`src/rtl/uart_tx_drain_pkg.sv`:
```
// uart_tx_pkg: shared types and defaults for the UART transmit drain.
//   uart_state_e     - transmitter FSM states
//   DEF_OVERSAMPLE   - default baud_tick pulses per serial bit (16)
//   DEF_READ_LATENCY - default clocks from read strobe to valid FIFO data (2)
//   frame_parity()   - parity of the data bits actually sent
// Optional feature macro: UART_TX_PARITY_EN (adds the PARITY state and parity helper).
package uart_tx_pkg;

  localparam int DEF_OVERSAMPLE   = 16;
  localparam int DEF_READ_LATENCY = 2;

  typedef enum logic [2:0] {
    IDLE   = 3'd0,
    FETCH  = 3'd1,
    START  = 3'd2,
    DATA   = 3'd3,
`ifdef UART_TX_PARITY_EN
    PARITY = 3'd4,
`endif
    STOP   = 3'd5
  } uart_state_e;

`ifdef UART_TX_PARITY_EN
  // Parity covers only the bits that go on the line, so bit 7 is excluded
  // in 7-bit mode. Odd parity inverts the XOR.
  function automatic logic frame_parity(input logic [7:0] data,
                                        input logic       bit8,
                                        input logic       odd);
    return (bit8 ? ^data : ^data[6:0]) ^ odd;
  endfunction
`endif

endpackage

```
`src/rtl/uart_tx_drain_if.sv`:
```
// uart_tx_drain_if: TX FIFO read port seen by the drain.
//   fifo_empty  - FIFO has no data
//   fifo_data   - read data, valid READ_LATENCY clocks after the strobe
//   fifo_read_n - active-low read strobe
// Handshake: fifo_empty=0 acts as "valid"; the drain acknowledges with a
// single-clock low pulse on fifo_read_n, which pops exactly one entry. The
// strobe is only issued when fifo_empty=0 was seen, and never while a frame
// is in flight, so one strobe always equals one byte consumed.
interface uart_tx_drain_if;
  logic       fifo_empty;
  logic [7:0] fifo_data;
  logic       fifo_read_n;

  modport master (input fifo_empty, input fifo_data, output fifo_read_n);
  modport slave  (output fifo_empty, output fifo_data, input fifo_read_n);
endinterface

```
`src/rtl/uart_tx_bit_timer.sv`:
```
// uart_tx_bit_timer: counts baud_ticks within one serial bit.
//   clock, reset_n - clock and asynchronous active-low reset
//   run            - count enable; counter is held at 0 while low
//   baud_tick      - oversampling tick
//   bit_done       - one-clock pulse on every OVERSAMPLE-th tick
module uart_tx_bit_timer
  import uart_tx_pkg::*;
#(
  parameter int OVERSAMPLE = DEF_OVERSAMPLE
) (
  input  logic clock,
  input  logic reset_n,
  input  logic run,
  input  logic baud_tick,
  output logic bit_done
);

  localparam int TW = (OVERSAMPLE > 1) ? $clog2(OVERSAMPLE) : 1;
  localparam logic [TW-1:0] LAST = TW'(OVERSAMPLE - 1);

  logic [TW-1:0] tick_cnt;

  assign bit_done = run & baud_tick & (tick_cnt == LAST);

  always_ff @(posedge clock or negedge reset_n) begin
    if (!reset_n) begin
      tick_cnt <= '0;
    end else if (!run) begin
      tick_cnt <= '0;
    end else if (baud_tick) begin
      // Wraps to 0 at the end of each bit, so the next bit starts clean.
      tick_cnt <= (tick_cnt == LAST) ? '0 : tick_cnt + TW'(1);
    end
  end

endmodule

```
`src/rtl/uart_tx_drain.sv`:
```
// uart_tx_drain: pulls bytes from a TX FIFO and serialises them as UART
// frames (start, 7/8 data bits LSB first, optional parity, one stop bit).
//   clock, reset_n   - clock and asynchronous active-low reset
//   baud_tick        - enable pulse at OVERSAMPLE x baud rate
//   bit8             - 1 = 8 data bits, 0 = 7 data bits
//   parity_en        - 1 = append parity bit
//   parity_odd       - 1 = odd parity, 0 = even
//   fifo             - FIFO read port (fifo_empty, fifo_data, fifo_read_n)
//   tx               - serial line, idle high
//   tx_busy          - high from read strobe until the end of the stop bit
//   state            - current FSM state (debug visibility)
// Optional feature macro: UART_TX_PARITY_EN. Without it there is no PARITY
// state, and parity_en / parity_odd are accepted but ignored.
module uart_tx_drain
  import uart_tx_pkg::*;
#(
  parameter int READ_LATENCY = DEF_READ_LATENCY,
  parameter int OVERSAMPLE   = DEF_OVERSAMPLE
) (
  input  logic            clock,
  input  logic            reset_n,
  input  logic            baud_tick,
  input  logic            bit8,
  input  logic            parity_en,
  input  logic            parity_odd,
  uart_tx_drain_if.master fifo,
  output logic            tx,
  output logic            tx_busy,
  output uart_state_e     state
);

  localparam int LW = (READ_LATENCY > 1) ? $clog2(READ_LATENCY) : 1;
  localparam logic [LW-1:0] LAT_LAST = LW'(READ_LATENCY - 1);

  logic [LW-1:0] lat_cnt;
  logic [2:0]    bit_cnt;
  logic [7:0]    shift_q;
  logic          bit8_q;
  logic          read_n;
  logic          bit_run;
  logic          bit_done;
  logic [2:0]    last_bit;

`ifdef UART_TX_PARITY_EN
  logic          par_en_q;
  logic          par_bit_q;
`else
  logic          unused_parity_cfg;
  assign unused_parity_cfg = parity_en ^ parity_odd;
`endif

  assign fifo.fifo_read_n = read_n;
  // Ticks only matter once the frame is on the line.
  assign bit_run  = (state != IDLE) && (state != FETCH);
  assign last_bit = bit8_q ? 3'd7 : 3'd6;

  uart_tx_bit_timer #(.OVERSAMPLE(OVERSAMPLE)) u_bit_timer (
    .clock     (clock),
    .reset_n   (reset_n),
    .run       (bit_run),
    .baud_tick (baud_tick),
    .bit_done  (bit_done)
  );

  always_ff @(posedge clock or negedge reset_n) begin
    if (!reset_n) begin
      state     <= IDLE;
      tx        <= 1'b1;
      read_n    <= 1'b1;
      tx_busy   <= 1'b0;
      lat_cnt   <= '0;
      bit_cnt   <= '0;
      shift_q   <= '0;
      bit8_q    <= 1'b0;
`ifdef UART_TX_PARITY_EN
      par_en_q  <= 1'b0;
      par_bit_q <= 1'b0;
`endif
    end else begin
      // Strobe defaults high so a read is always exactly one clock wide.
      read_n <= 1'b1;
      case (state)
        IDLE: begin
          if (!fifo.fifo_empty) begin
            read_n  <= 1'b0;
            tx_busy <= 1'b1;
            lat_cnt <= '0;
            state   <= FETCH;
          end
        end
        FETCH: begin
          if (lat_cnt == LAT_LAST) begin
            // Snapshot data and framing so later config changes cannot
            // disturb the frame already in flight.
            shift_q   <= fifo.fifo_data;
            bit8_q    <= bit8;
`ifdef UART_TX_PARITY_EN
            par_en_q  <= parity_en;
            par_bit_q <= frame_parity(fifo.fifo_data, bit8, parity_odd);
`endif
            lat_cnt   <= '0;
            tx        <= 1'b0;
            state     <= START;
          end else begin
            lat_cnt <= lat_cnt + LW'(1);
          end
        end
        START: begin
          if (bit_done) begin
            tx      <= shift_q[0];
            shift_q <= {1'b0, shift_q[7:1]};
            bit_cnt <= '0;
            state   <= DATA;
          end
        end
        DATA: begin
          if (bit_done) begin
            if (bit_cnt == last_bit) begin
              bit_cnt <= '0;
`ifdef UART_TX_PARITY_EN
              if (par_en_q) begin
                tx    <= par_bit_q;
                state <= PARITY;
              end else begin
                tx    <= 1'b1;
                state <= STOP;
              end
`else
              tx    <= 1'b1;
              state <= STOP;
`endif
            end else begin
              tx      <= shift_q[0];
              shift_q <= {1'b0, shift_q[7:1]};
              bit_cnt <= bit_cnt + 3'd1;
            end
          end
        end
`ifdef UART_TX_PARITY_EN
        PARITY: begin
          if (bit_done) begin
            tx    <= 1'b1;
            state <= STOP;
          end
        end
`endif
        STOP: begin
          if (bit_done) begin
            tx_busy <= 1'b0;
            state   <= IDLE;
          end
        end
        default: state <= IDLE;
      endcase
    end
  end

endmodule
```
`src/flat_wrapper.sv`:
```
// flat-port wrapper written by rule: the top's interface ports become plain ports
module uart_tx_drain_flat import uart_tx_pkg::*;
#(
  parameter int READ_LATENCY = DEF_READ_LATENCY,
  parameter int OVERSAMPLE   = DEF_OVERSAMPLE
)
  (clock, reset_n, baud_tick, bit8, parity_en, parity_odd, tx, tx_busy, state, fifo_fifo_empty, fifo_fifo_data, fifo_fifo_read_n);
  uart_tx_drain_if fifo_i ();
  input  logic clock;
  input  logic reset_n;
  input  logic baud_tick;
  input  logic bit8;
  input  logic parity_en;
  input  logic parity_odd;
  output logic tx;
  output logic tx_busy;
  output uart_state_e state;
  input wire logic [$bits(fifo_i.fifo_empty)-1:0] fifo_fifo_empty;
  input wire logic [$bits(fifo_i.fifo_data)-1:0] fifo_fifo_data;
  output wire logic [$bits(fifo_i.fifo_read_n)-1:0] fifo_fifo_read_n;
  assign fifo_i.fifo_empty = fifo_fifo_empty;
  assign fifo_i.fifo_data = fifo_fifo_data;
  assign fifo_fifo_read_n = fifo_i.fifo_read_n;
  uart_tx_drain #(.READ_LATENCY(READ_LATENCY), .OVERSAMPLE(OVERSAMPLE)) u_core (.clock(clock), .reset_n(reset_n), .baud_tick(baud_tick), .bit8(bit8), .parity_en(parity_en), .parity_odd(parity_odd), .fifo(fifo_i), .tx(tx), .tx_busy(tx_busy), .state(state));
endmodule
```
`config.mk`:
```
export PLATFORM = asap7
export DESIGN_NAME = uart_tx_drain_flat
export DESIGN_NICKNAME = d
export VERILOG_FILES = /design/src/rtl/uart_tx_drain_pkg.sv /design/src/rtl/uart_tx_drain_if.sv /design/src/rtl/uart_tx_bit_timer.sv /design/src/rtl/uart_tx_drain.sv /design/src/flat_wrapper.sv
export SDC_FILE = /design/constraint.sdc
export NUM_CORES = 1
export LEC_CHECK = 0
export ABC_AREA = 1
export BUFFER_PORTS_ARGS = -buffer_cell BUFx3_ASAP7_75t_R
export CAP_MARGIN = 20
export CORE_MARGIN = 1.2
export CORE_UTILIZATION = 63
export CORNER = TC
export DETAILED_ROUTE_END_ITERATION = 10
export PLACE_DENSITY = 0.94
export SLEW_MARGIN = 20
export SYNTH_ARGS = -nofsm -noshare
export SYNTH_HDL_FRONTEND = slang
export SYNTH_SLANG_ARGS = --single-unit
```
`constraint.sdc`:
```
# times in ps, capacitances in fF
create_clock -name clock -period 705 [get_ports clock]
set_input_delay 105.75 -clock clock [delete_from_list [all_inputs] [get_ports clock]]
set_output_delay 105.75 -clock clock [all_outputs]
set_load 5 [all_outputs]
```
# --- Word level (Yosys, flattened, before mapping) ---
# Index checks and enable logic that the tools add are counted.
totals:
  reg_bits: 23
  in_bits: 15
  out_inout_bits: 6
  elab_cells: 75
op_classes:
  add_sub_neg: 3
  eq_ne: 15
  n_mux: 32
  n_bitwise: 2
  reduce_logical: 14
op_table:
  columns: ["op", "count"]
  rows:
  - ["$mux W8", 4]
  - ["$mux W3", 8]
  - ["$pmux W8 S3", 1]
  - ["$pmux W3 S5", 1]
  - ["$mux W4", 3]
  - ["$mux W1", 11]
  - ["$ne A2 B1 Y1 const B", 5]
  - ["$eq A3 B2 Y1 const B", 2]
  - ["$ne A2 B2 Y1 const B", 3]
  - ["$pmux W3 S2", 1]
  - ["$reduce_and A3 Y1", 2]
  - ["$reduce_and A6 Y1", 1]
  - ["$reduce_bool A2 Y1", 3]
  - ["$reduce_bool A3 Y1", 2]
  - ["$reduce_and A5 Y1", 1]
  - ["$add A4 B1 Y4 const B", 1]
  - ["$eq A4 B4 Y1 const B", 1]
  - ["$pmux W1 S2", 2]
  - ["$reduce_and A2 Y1", 2]
  - ["$reduce_and A4 Y1", 1]
  - ["$add A3 B1 Y3 const B", 1]
  - ["$eq A3 B1 Y1 const B", 1]
  - ["$eq A3 B3 Y1", 1]
  - ["$eq A3 B3 Y1 const B", 1]
  - ["6 further kinds", 7]

# --- Longest topological paths before layout ---
# Gate-level depths: netlist (run 1).
logic_depth:
  depth_word: 6
  depth_mapped: 8
  mapped_depth_nobuf: 7

# --- Cells and area by module ---
# From an unflattened synthesis (run 1), not the netlist that was laid out.
unflattened:
  hier_cells: 174
  area_unflattened_um2: 24.217
modules_own_cells:
  columns: ["module", "instances", "cells_each", "area_each_um2", "seq_area_each_um2"]
  rows:
  - ["uart_tx_drain", 1, 151, 20.718, 7.203]
  - ["uart_tx_bit_timer", 1, 23, 3.499, 1.516]

# --- Worst setup path before layout (run 1) ---
# No wires, ideal clock.
synth_path:
  path_type: "input -> register"
  start: "input port baud_tick"
  end: "register u_core.shift_q[0]"
  setup_time_ps: 22.7
  arrival_ps: 270.5
  required_time_ps: 682.3
  path_slack_ps: 411.8
  stages: 7
  path_buffers: 0
  path_cell_list: "INVx2 NOR3x1 NAND2x1 AOI21x1 NAND2x2 OAI21x1 NAND2x1"
synth_via:
  elab_chain_cells: 4
  word_cells_on_any_way: 5
  classes_between: "eq/ne (2); bitwise (2); reduce/logical (1)"
synth_lines:
  columns: ["item", "line", "text"]
  rows:
  - ["start, declared", "flat_wrapper.sv:11", "input logic baud_tick;"]
  - ["$and A1 B1 Y1 * (2 in series)", "uart_tx_bit_timer.sv:23", "assign bit_done = run & baud_tick & (tick_cnt == LAST);"]
  - ["$ne A2 B1 Y1 (no source line)", null, null]
  - ["$reduce_and A5 Y1 (no source line) *", null, null]
  - ["end signal, assigned", "uart_tx_drain.sv:95", "shift_q <= fifo.fifo_data;"]
  - ["end signal, assigned", "uart_tx_drain.sv:111", "shift_q <= {1'b0, shift_q[7:1]};"]
  - ["end signal, assigned", "uart_tx_drain.sv:134", "shift_q <= {1'b0, shift_q[7:1]};"]
  - ["end, declared", "uart_tx_drain.sv:37", "logic [7:0] shift_q;"]
# Every way passes the cells marked *; elsewhere a longest branch is shown, timed or not.
# A chain may end at the register's enable or synchronous reset.

# --- Worst setup path after layout (run 1) ---
layout_path:
  start: "register u_core.state[1]"
  end: "output port state[1]"
layout_rtl:
  columns: ["item", "line", "text"]
  rows:
  - ["start, declared", "uart_tx_drain.sv:29", "output uart_state_e state"]
  - ["start signal, assigned", "uart_tx_drain.sv:67", "state <= IDLE;"]
  - ["start signal, assigned", "uart_tx_drain.sv:88", "state <= FETCH;"]
  - ["start signal, assigned", "uart_tx_drain.sv:103", "state <= START;"]
  - ["end, declared", "flat_wrapper.sv:17", "output uart_state_e state;"]
# No word-level cell between the ends.

==> run summary, run 1 <==
Status -> finished clean
Reg-to-reg startpoint -> u_core.state[2]
CTS HTree Levels -> 1
Die width -> 8.56 um
CP cell instances -> INVx3 > BUFx3
Power Density -> 8820 nW/um2
Worst-path clk slew -> 38 ps
RSZ-0062 raised after global routing -> no
Root Buffer -> BUFx2
Reg-to-reg critical path endpoint -> u_core.shift_q[7]
Area Overhead vs Synth -> 14.2%
Worst path max stage delay -> 111 ps
Setup Fix Bufs, Post-CTS -> 0
Leading area contributor after synthesis -> DFFASRHQNx1
Power Total -> 0.000241 W
F_max -> 2990 MHz
Setup TNS Final -> 0 ps
Vias per cell -> 6.05
Avg WL per Cell -> 1.47 um
Num ports -> 21
CTS tree -> done
WS Path Type -> register to primary output
Critical Path End -> state[1]
Tightest Pin Transition -> 137 ps
Final setup viols -> 0
Ant. Diodes -> 0
Cts bufs inserted -> 3
Yosys top cell area share -> 36.4%
GPL Wtd Cong -> 0.481
VDD IR max -> 3.37 mV
First-pass GRT wire length -> 675 um
Sw Ratio -> 53.5%
Detail Placement HPWL -> 298 um
Largest net degree at the start of global routing -> 24
WP data required -> 599 ps
Max_cap viols -> 0
# fillers -> 174
Slew headroom -> 57.3%
Worst reg2reg path depth -> 6
Core Footprint -> 36.2 um2
Placement row count -> 22
Overall routed net length -> 377 um
Critical Path Fanout Max -> 7
Fin. max-slew vios -> 0
Crit path from -> u_core.state[1]
Syn avg cell area -> 0.138 um2
Yosys Warn Count -> 1
Ranking of synthesized cells by area -> DFFASRHQNx1 (36%), NAND2x1 (9.9%), NAND3x1 (9.4%)
Clock Power Share -> 7.2%
Die Y -> 8.56 um
Number of I/O port buffers -> 18
Final hold vios -> 0
Sequential-to-total area share from yosys stat -> 36.4%
DR WL M4 -> 27 um
Distinct cell type count of the synthesized netlist -> 31
Clock buffer depth -> 2
CTS Hold Buffers Added -> 0
Post-cts sizing count -> 0
Startpoint class of the critical path -> register
Total GRT Usage -> 6.78%
Die area -> 73.3 um2
NumNets Final -> 229
Netlist Area Pre-Place -> 23.9 um2
Pint -> 0.000112 W
WL M2 -> 133 um
Synth Register Bits -> 23
Sequential Power Share -> 30.2%
CTS Sinks -> 23
Share of layout cells above drive strength 1 -> 19.7%
DRC viols -> 0
Via count -> 1554
CP arrival -> 229 ps
Slowest-stage cell, CP -> DFFASRHQNx1
Min cycle time layout -> 334 ps
Worst Setup End Kind -> primary output
Initial core utilization -> 66.0%
1st-iter DRT viols -> 10
NetSw -> 0.000129 W
Clock skew -> 4.47 ps
Worst skew pair latency -> 49 ps
Routed Antenna Nets -> 0
First-pass DRT Iterations -> 2
GRT Residual Overflow -> 0
Syn Inst Count -> 174
Routed wl M3 -> 199 um
Logic pwr share -> 62.7%
Final period util -> 47.4%
Hold crit path type -> input port to async pin
LEAKAGE -> 17.4 nW
Number of global-route vias before repair -> 1550
Flop2flop setup slack -> 377 ps
==> critical path: cells and delay by family, from the launching register on <==
kind                   cells  cell delay [ps]
flip-flops                 1              111
buffers and inverters      2               66
==> Yosys cell counts <==
cell and number:
XOR2x2 1, XNOR2x2 1, OA21x2 2, NAND3x2 1, INVx2 2, BUFx6f 2, AND4x1 2, NOR3x1 1
NOR3x2 1, AOI21x1 4, NAND3x1 14, INVx8 1, INVx4 1, OR3x1 2, AO21x1 11, OAI21x1 17
INVx3 1, AND3x1 4, OR2x2 1, BUFx2 1, DFFASRHQNx1 23, BUFx3 1, NOR2x1 22, NAND2x1 27
INVx1 20, NOR2x2 1, BUFx12f 1, NAND2x2 4, AOI22x1 1, AND2x2 3, TIEHIx1 1
==> power groups by stage <==
stage | registers [W] | clock network [W] | logic (W)
global placement | 0.0000733 | 0 | 0.000148
global route | 0.0000739 | 0.0000184 | 0.000159
finish | 0.0000727 | 0.0000173 | 0.000151
floorplan | 0.0000633 | 0 | 0.000151
CTS | 0.0000728 | 0.0000173 | 0.000152
detailed placement | 0.0000742 | 0 | 0.000151
==> cells by family after synthesis <==
logic type             share of synthesized area, %
flip-flops                                     36.4
XOR/XNOR                                       1.34
other                                         0.183
buffers and inverters                          8.40
AO/OA/AOI/OAI                                  15.7
AND/OR/NAND/NOR                                37.9
==> worst min-delay path by stage <==
stage,cells after the start,from,end
2_1_floorplan,1,u_core.tx_busy,u_core.tx_busy
3_3_place_gp,1,u_core.tx_busy,u_core.tx_busy
3_5_place_dp,1,u_core.tx_busy,u_core.tx_busy
4_1_cts,1,reset_n,u_core.state[0]
5_1_grt,1,reset_n,u_core.state[0]
6_report,1,reset_n,u_core.state[0]
==> area by class of cell <==
class                   count  area (um2)  share of cell area (%)
clock buffers               4       0.292                    1.07
flip-flops and latches     23        8.72                    31.9
inverters                  25        1.30                    4.75
well taps                  44        1.28                    4.69
repair buffers             18        1.57                    5.76
multi-input cells         120        13.2                    48.2
tie cells                  23        1.01                    3.68
==> sequential cells by signal, summed over array words and instances (netlist names) <==
register and cells:
u_core.bit8_q 1, u_core.bit_cnt 3, u_core.fifo.fifo_read_n 1, u_core.lat_cnt 1
u_core.shift_q 8, u_core.state 3, u_core.tx 1, u_core.tx_busy 1
u_core.u_bit_timer.tick_cnt 4
==> layer usage <==
metal  vias to the layer above  GRT usage (%)  share of wire, %
M1                         606              -                 -
M2                         842           14.3                35
M3                          84           14.2                53
M4                          22           1.47               7.2
M5                           0           2.89               4.5
M6                           0              0                 0
M7                           -              0                 0
==> cell usage in the layout, fill, tap and decap left out, drive strengths merged <==
cell type,count
TIEHI,23
BUF,22
NOR3,2
AND2,3
OAI21,17
AND4,2
NAND3,15
OR3,2
AOI21,4
AND3,4
OR2,1
XOR2,1
DFFASRHQN,23
INV,25
NAND2,31
AO21,11
AOI22,1
OA21,2
XNOR2,1
NOR2,23
==> stage by stage <==
step / setup WS (ps) / cells / util (%) / hold WS, ps / instance area [um2]
after floorplan: 412 / 196 / - / 54.8 / 24.9
after global placement: 372 / 253 / 74.6 / 56.7 / 27.0
after detailed placement: 366 / 253 / 74.6 / 57.0 / 27.0
after CTS: 371 / 257 / 75.4 / 54.6 / 27.3
after global routing: 364 / 257 / 75.4 / 53.0 / 27.3
final: 371 / 257 / 75.4 / 52.0 / 27.3
No activity file was read; power rests on OpenSTA's default activity.
==> inputs of run 2 (changes only) <==
--- a/config.mk
+++ b/config.mk
@@ -9,10 +9,10 @@
 export BUFFER_PORTS_ARGS = -buffer_cell BUFx3_ASAP7_75t_R
 export CAP_MARGIN = 20
 export CORE_MARGIN = 1.2
-export CORE_UTILIZATION = 63
+export CORE_UTILIZATION = 58
 export CORNER = TC
 export DETAILED_ROUTE_END_ITERATION = 10
-export PLACE_DENSITY = 0.94
+export PLACE_DENSITY = 0.89
 export SLEW_MARGIN = 20
 export SYNTH_ARGS = -nofsm -noshare
 export SYNTH_HDL_FRONTEND = slang
==> constraint.sdc (replaced) <==
# times in ps, capacitances in fF
create_clock -name clock -period 340 [get_ports clock]
set_input_delay 51 -clock clock [delete_from_list [all_inputs] [get_ports clock]]
set_output_delay 51 -clock clock [all_outputs]
set_load 5 [all_outputs]
==> run 2 against run 1 <==
Sequential share of layout area is 0.55 points lower. Setup slack lost 330 ps. First-iteration DRC count up 110%. Via count up 1.4%. Non-clock buffer count increased by 5. Cell count is 2.7% higher. Global-route usage shrank 0.29 points. Sequential cell count did not move. Total power increased by 110%. Clock skew fell by 0.30 ps. Routed wire length shrank 0.80%. Sequential power up 100%. Critical path type is now register to register.
==> run summary, run 2 (synthesized netlist as in run 1, its figures left out) <==
Reg-to-reg critical path endpoint -> u_core.shift_q[3]
WP data required -> 387 ps (-212 ps)
Layout Utilization -> 70.3% (-5.1 points)
F_max -> 3320 MHz
Routed Antenna Nets -> 0 (unchanged)
First-pass DRT Iterations -> 2 (unchanged)
Pre-CTS setup slack -> 44.1 ps (-322 ps)
VDD IR max -> 5.96 mV (+77%)
Slowest-stage cell, CP -> DFFASRHQNx1
Setup Fix Bufs, Post-CTS -> 0 (unchanged)
Largest reg by FF count -> u_core.shift_q
Vias per cell -> 5.97 (-1.3%)
Commonest non-fill, non-tap cell in the layout -> NAND2x1
Flop2flop setup slack -> 39 ps (-338 ps)
Worst reg2reg path depth -> 5 (-1)
Slew headroom -> 68.0% (+11 points)
GPL Wtd Cong -> 0.497 (+3.3%)
Overall routed net length -> 374 um (-0.80%)
Die width -> 8.82 um (+3.0%)
Critical Path Fanout Max -> 9 (+2)
NetSw -> 0.000268 W (+110%)
Worst hold path stage count -> 2
DRC viols -> 0 (unchanged)
Final setup viols -> 0 (unchanged)
Tightest Pin Transition -> 102 ps (-34.3 ps)
Worst path max stage delay -> 104 ps (-7 ps)
Worst-path clk slew -> 38 ps (about the same)
CTS Sinks -> 23 (unchanged)
Number of I/O port buffers -> 18 (unchanged)
Post-cts sizing count -> 0 (unchanged)
Number of global-route vias before repair -> 1508 (-2.7%)
GRT Residual Overflow -> 0 (unchanged)
Total GRT Usage -> 6.49% (-0.29 points)
Max_cap viols -> 0 (unchanged)
Sequential Power Share -> 29.1% (-1.1 points)
CTS HTree Levels -> 1 (unchanged)
Most frequent cells in the layout -> NAND2x1 (27), DFFASRHQNx1 (23), TIEHIx1 (23)
Fin. max-slew vios -> 0 (unchanged)
Sw Ratio -> 53.0% (-0.49 points)
Clock skew -> 4.18 ps (-0.297 ps)
Avg WL per Cell -> 1.42 um (-3.4%)
CP arrival -> 348 ps (+120 ps)
Final hold vios -> 0 (unchanged)
Power Density -> 18200 nW/um2 (+110%)
Pint -> 0.000238 W (+110%)
Hold EP -> u_core.bit8_q
Top Registers -> u_core.shift_q: 8 flops, u_core.u_bit_timer.tick_cnt: 4 flops
Setup TNS Final -> 0 ps (unchanged)
Startpoint class of the critical path -> register
Reg-to-reg startpoint -> u_core.state[1]
Share of layout cells above drive strength 1 -> 21.6% (+1.8 points)
Die area -> 77.9 um2 (+6.2%)
Min-delay src -> bit8
Num ports -> 21 (unchanged)
Largest net degree at the start of global routing -> 24 (unchanged)
Core Footprint -> 39.6 um2 (+9.2%)
CTS tree -> done
CP bufs+invs -> 1 (-1)
1st-iter DRT viols -> 21 (+11)
CP cell instances -> NOR3x2 > NAND2x2 > INVx2 > OAI21x1 > NAND2x1
Initial core utilization -> 60.5% (-5.5 points)
Die Y -> 8.82 um (+3.0%)
Min cycle time layout -> 301 ps
LEAKAGE -> 18.1 nW (+3.9%)
Number of flip-flops under the largest register name -> 8 (unchanged)
Status -> finished clean
Area Overhead vs Synth -> 16.2%
Ant. Diodes -> 0 (unchanged)
Cts bufs inserted -> 3 (unchanged)
Placement row count -> 23 (+4.5%)
Root Buffer -> BUFx2
Levels on crit path -> 5 (+3)
CTS Hold Buffers Added -> 1 (+1)
Logic pwr share -> 63.8% (+1.1 points)
Worst skew pair latency -> 49 ps (about the same)
Power Total -> 0.000506 W (+110%)
Detail Placement HPWL -> 287 um (-3.8%)
Clock buffer depth -> 2 (unchanged)
RSZ-0062 raised after global routing -> no
CP top delay family -> simple AND/OR/NAND/NOR gates
WS Path Type -> register to register
NumNets Final -> 234 (+2.2%)
Worst Setup End Kind -> register
Hold crit path type -> input port to register
Via count -> 1576 (+1.4%)
First-pass GRT wire length -> 652 um (-3.4%)
Setup ws final -> 38.7 ps (-332 ps)
Clock Power Share -> 7.1% (about the same)
Final period util -> 88.6%
==> run 2: cell count changes in the layout (fill, tap and decap cells not counted) <==
cell / change
BUFx3: +4
BUFx2: +1
==> run 2: power by group through the flow <==
stage	Combinational (W)	Sequential, W	Clock (W)
6_report	0.000323	0.000147	0.0000359
5_1_grt	0.000340	0.000150	0.0000385
4_1_cts	0.000324	0.000147	0.0000364
3_5_place_dp	0.000323	0.000150	0
3_3_place_gp	0.000320	0.000149	0
2_1_floorplan	0.000314	0.000131	0
==> run 2: how the worst max path moves through the flow <==
stage	end	slack, ps	startpoint
floorplan	u_core.shift_q[0]	79	u_core.u_bit_timer.tick_cnt[0]
global placement	u_core.shift_q[1]	47	u_core.state[0]
detailed placement	u_core.shift_q[3]	44	u_core.state[0]
CTS	u_core.shift_q[3]	41	u_core.state[1]
global route	u_core.shift_q[3]	26	u_core.state[1]
finish	u_core.shift_q[3]	39	u_core.state[1]
==> run 2: through the flow <==
stage	instance area [um2]	instances	hold slack [ps]
after floorplan	24.9	196	24.3
after global placement	27.5	259	57.0
after detailed placement	27.5	259	57.5
after CTS	27.8	264	13.1
after global routing	27.8	264	9.73
final	27.8	264	14.3
==> run 2: worst reg2reg max path: stages, from the launching register on <==
cell	delay [ps]
DFFASRHQNx1	104
NOR3x2	56
NAND2x2	54
INVx2	46
OAI21x1	27
NAND2x1	12
==> run 2: layout make-up <==
type / instances / area, um2
Clock buffer: 4 / 0.292
Fill cell: 186 / 11.8
Inverter: 25 / 1.30
Multi-Input combinational cell: 120 / 13.2
Sequential cell: 23 / 8.72
Tap cell: 46 / 1.34
Tie cell: 23 / 1.01
Timing Repair Buffer: 23 / 2.00
==> run 2: layer usage <==
layer | global-route usage, % | vias up | wire (um)
M4 | 1.69 | 13 | 31
M1 | - | 616 | -
M6 | 0 | 0 | 0
M7 | 0 | - | 0
M3 | 13.0 | 76 | 189
M2 | 14.5 | 871 | 139
M5 | 2.43 | 0 | 13
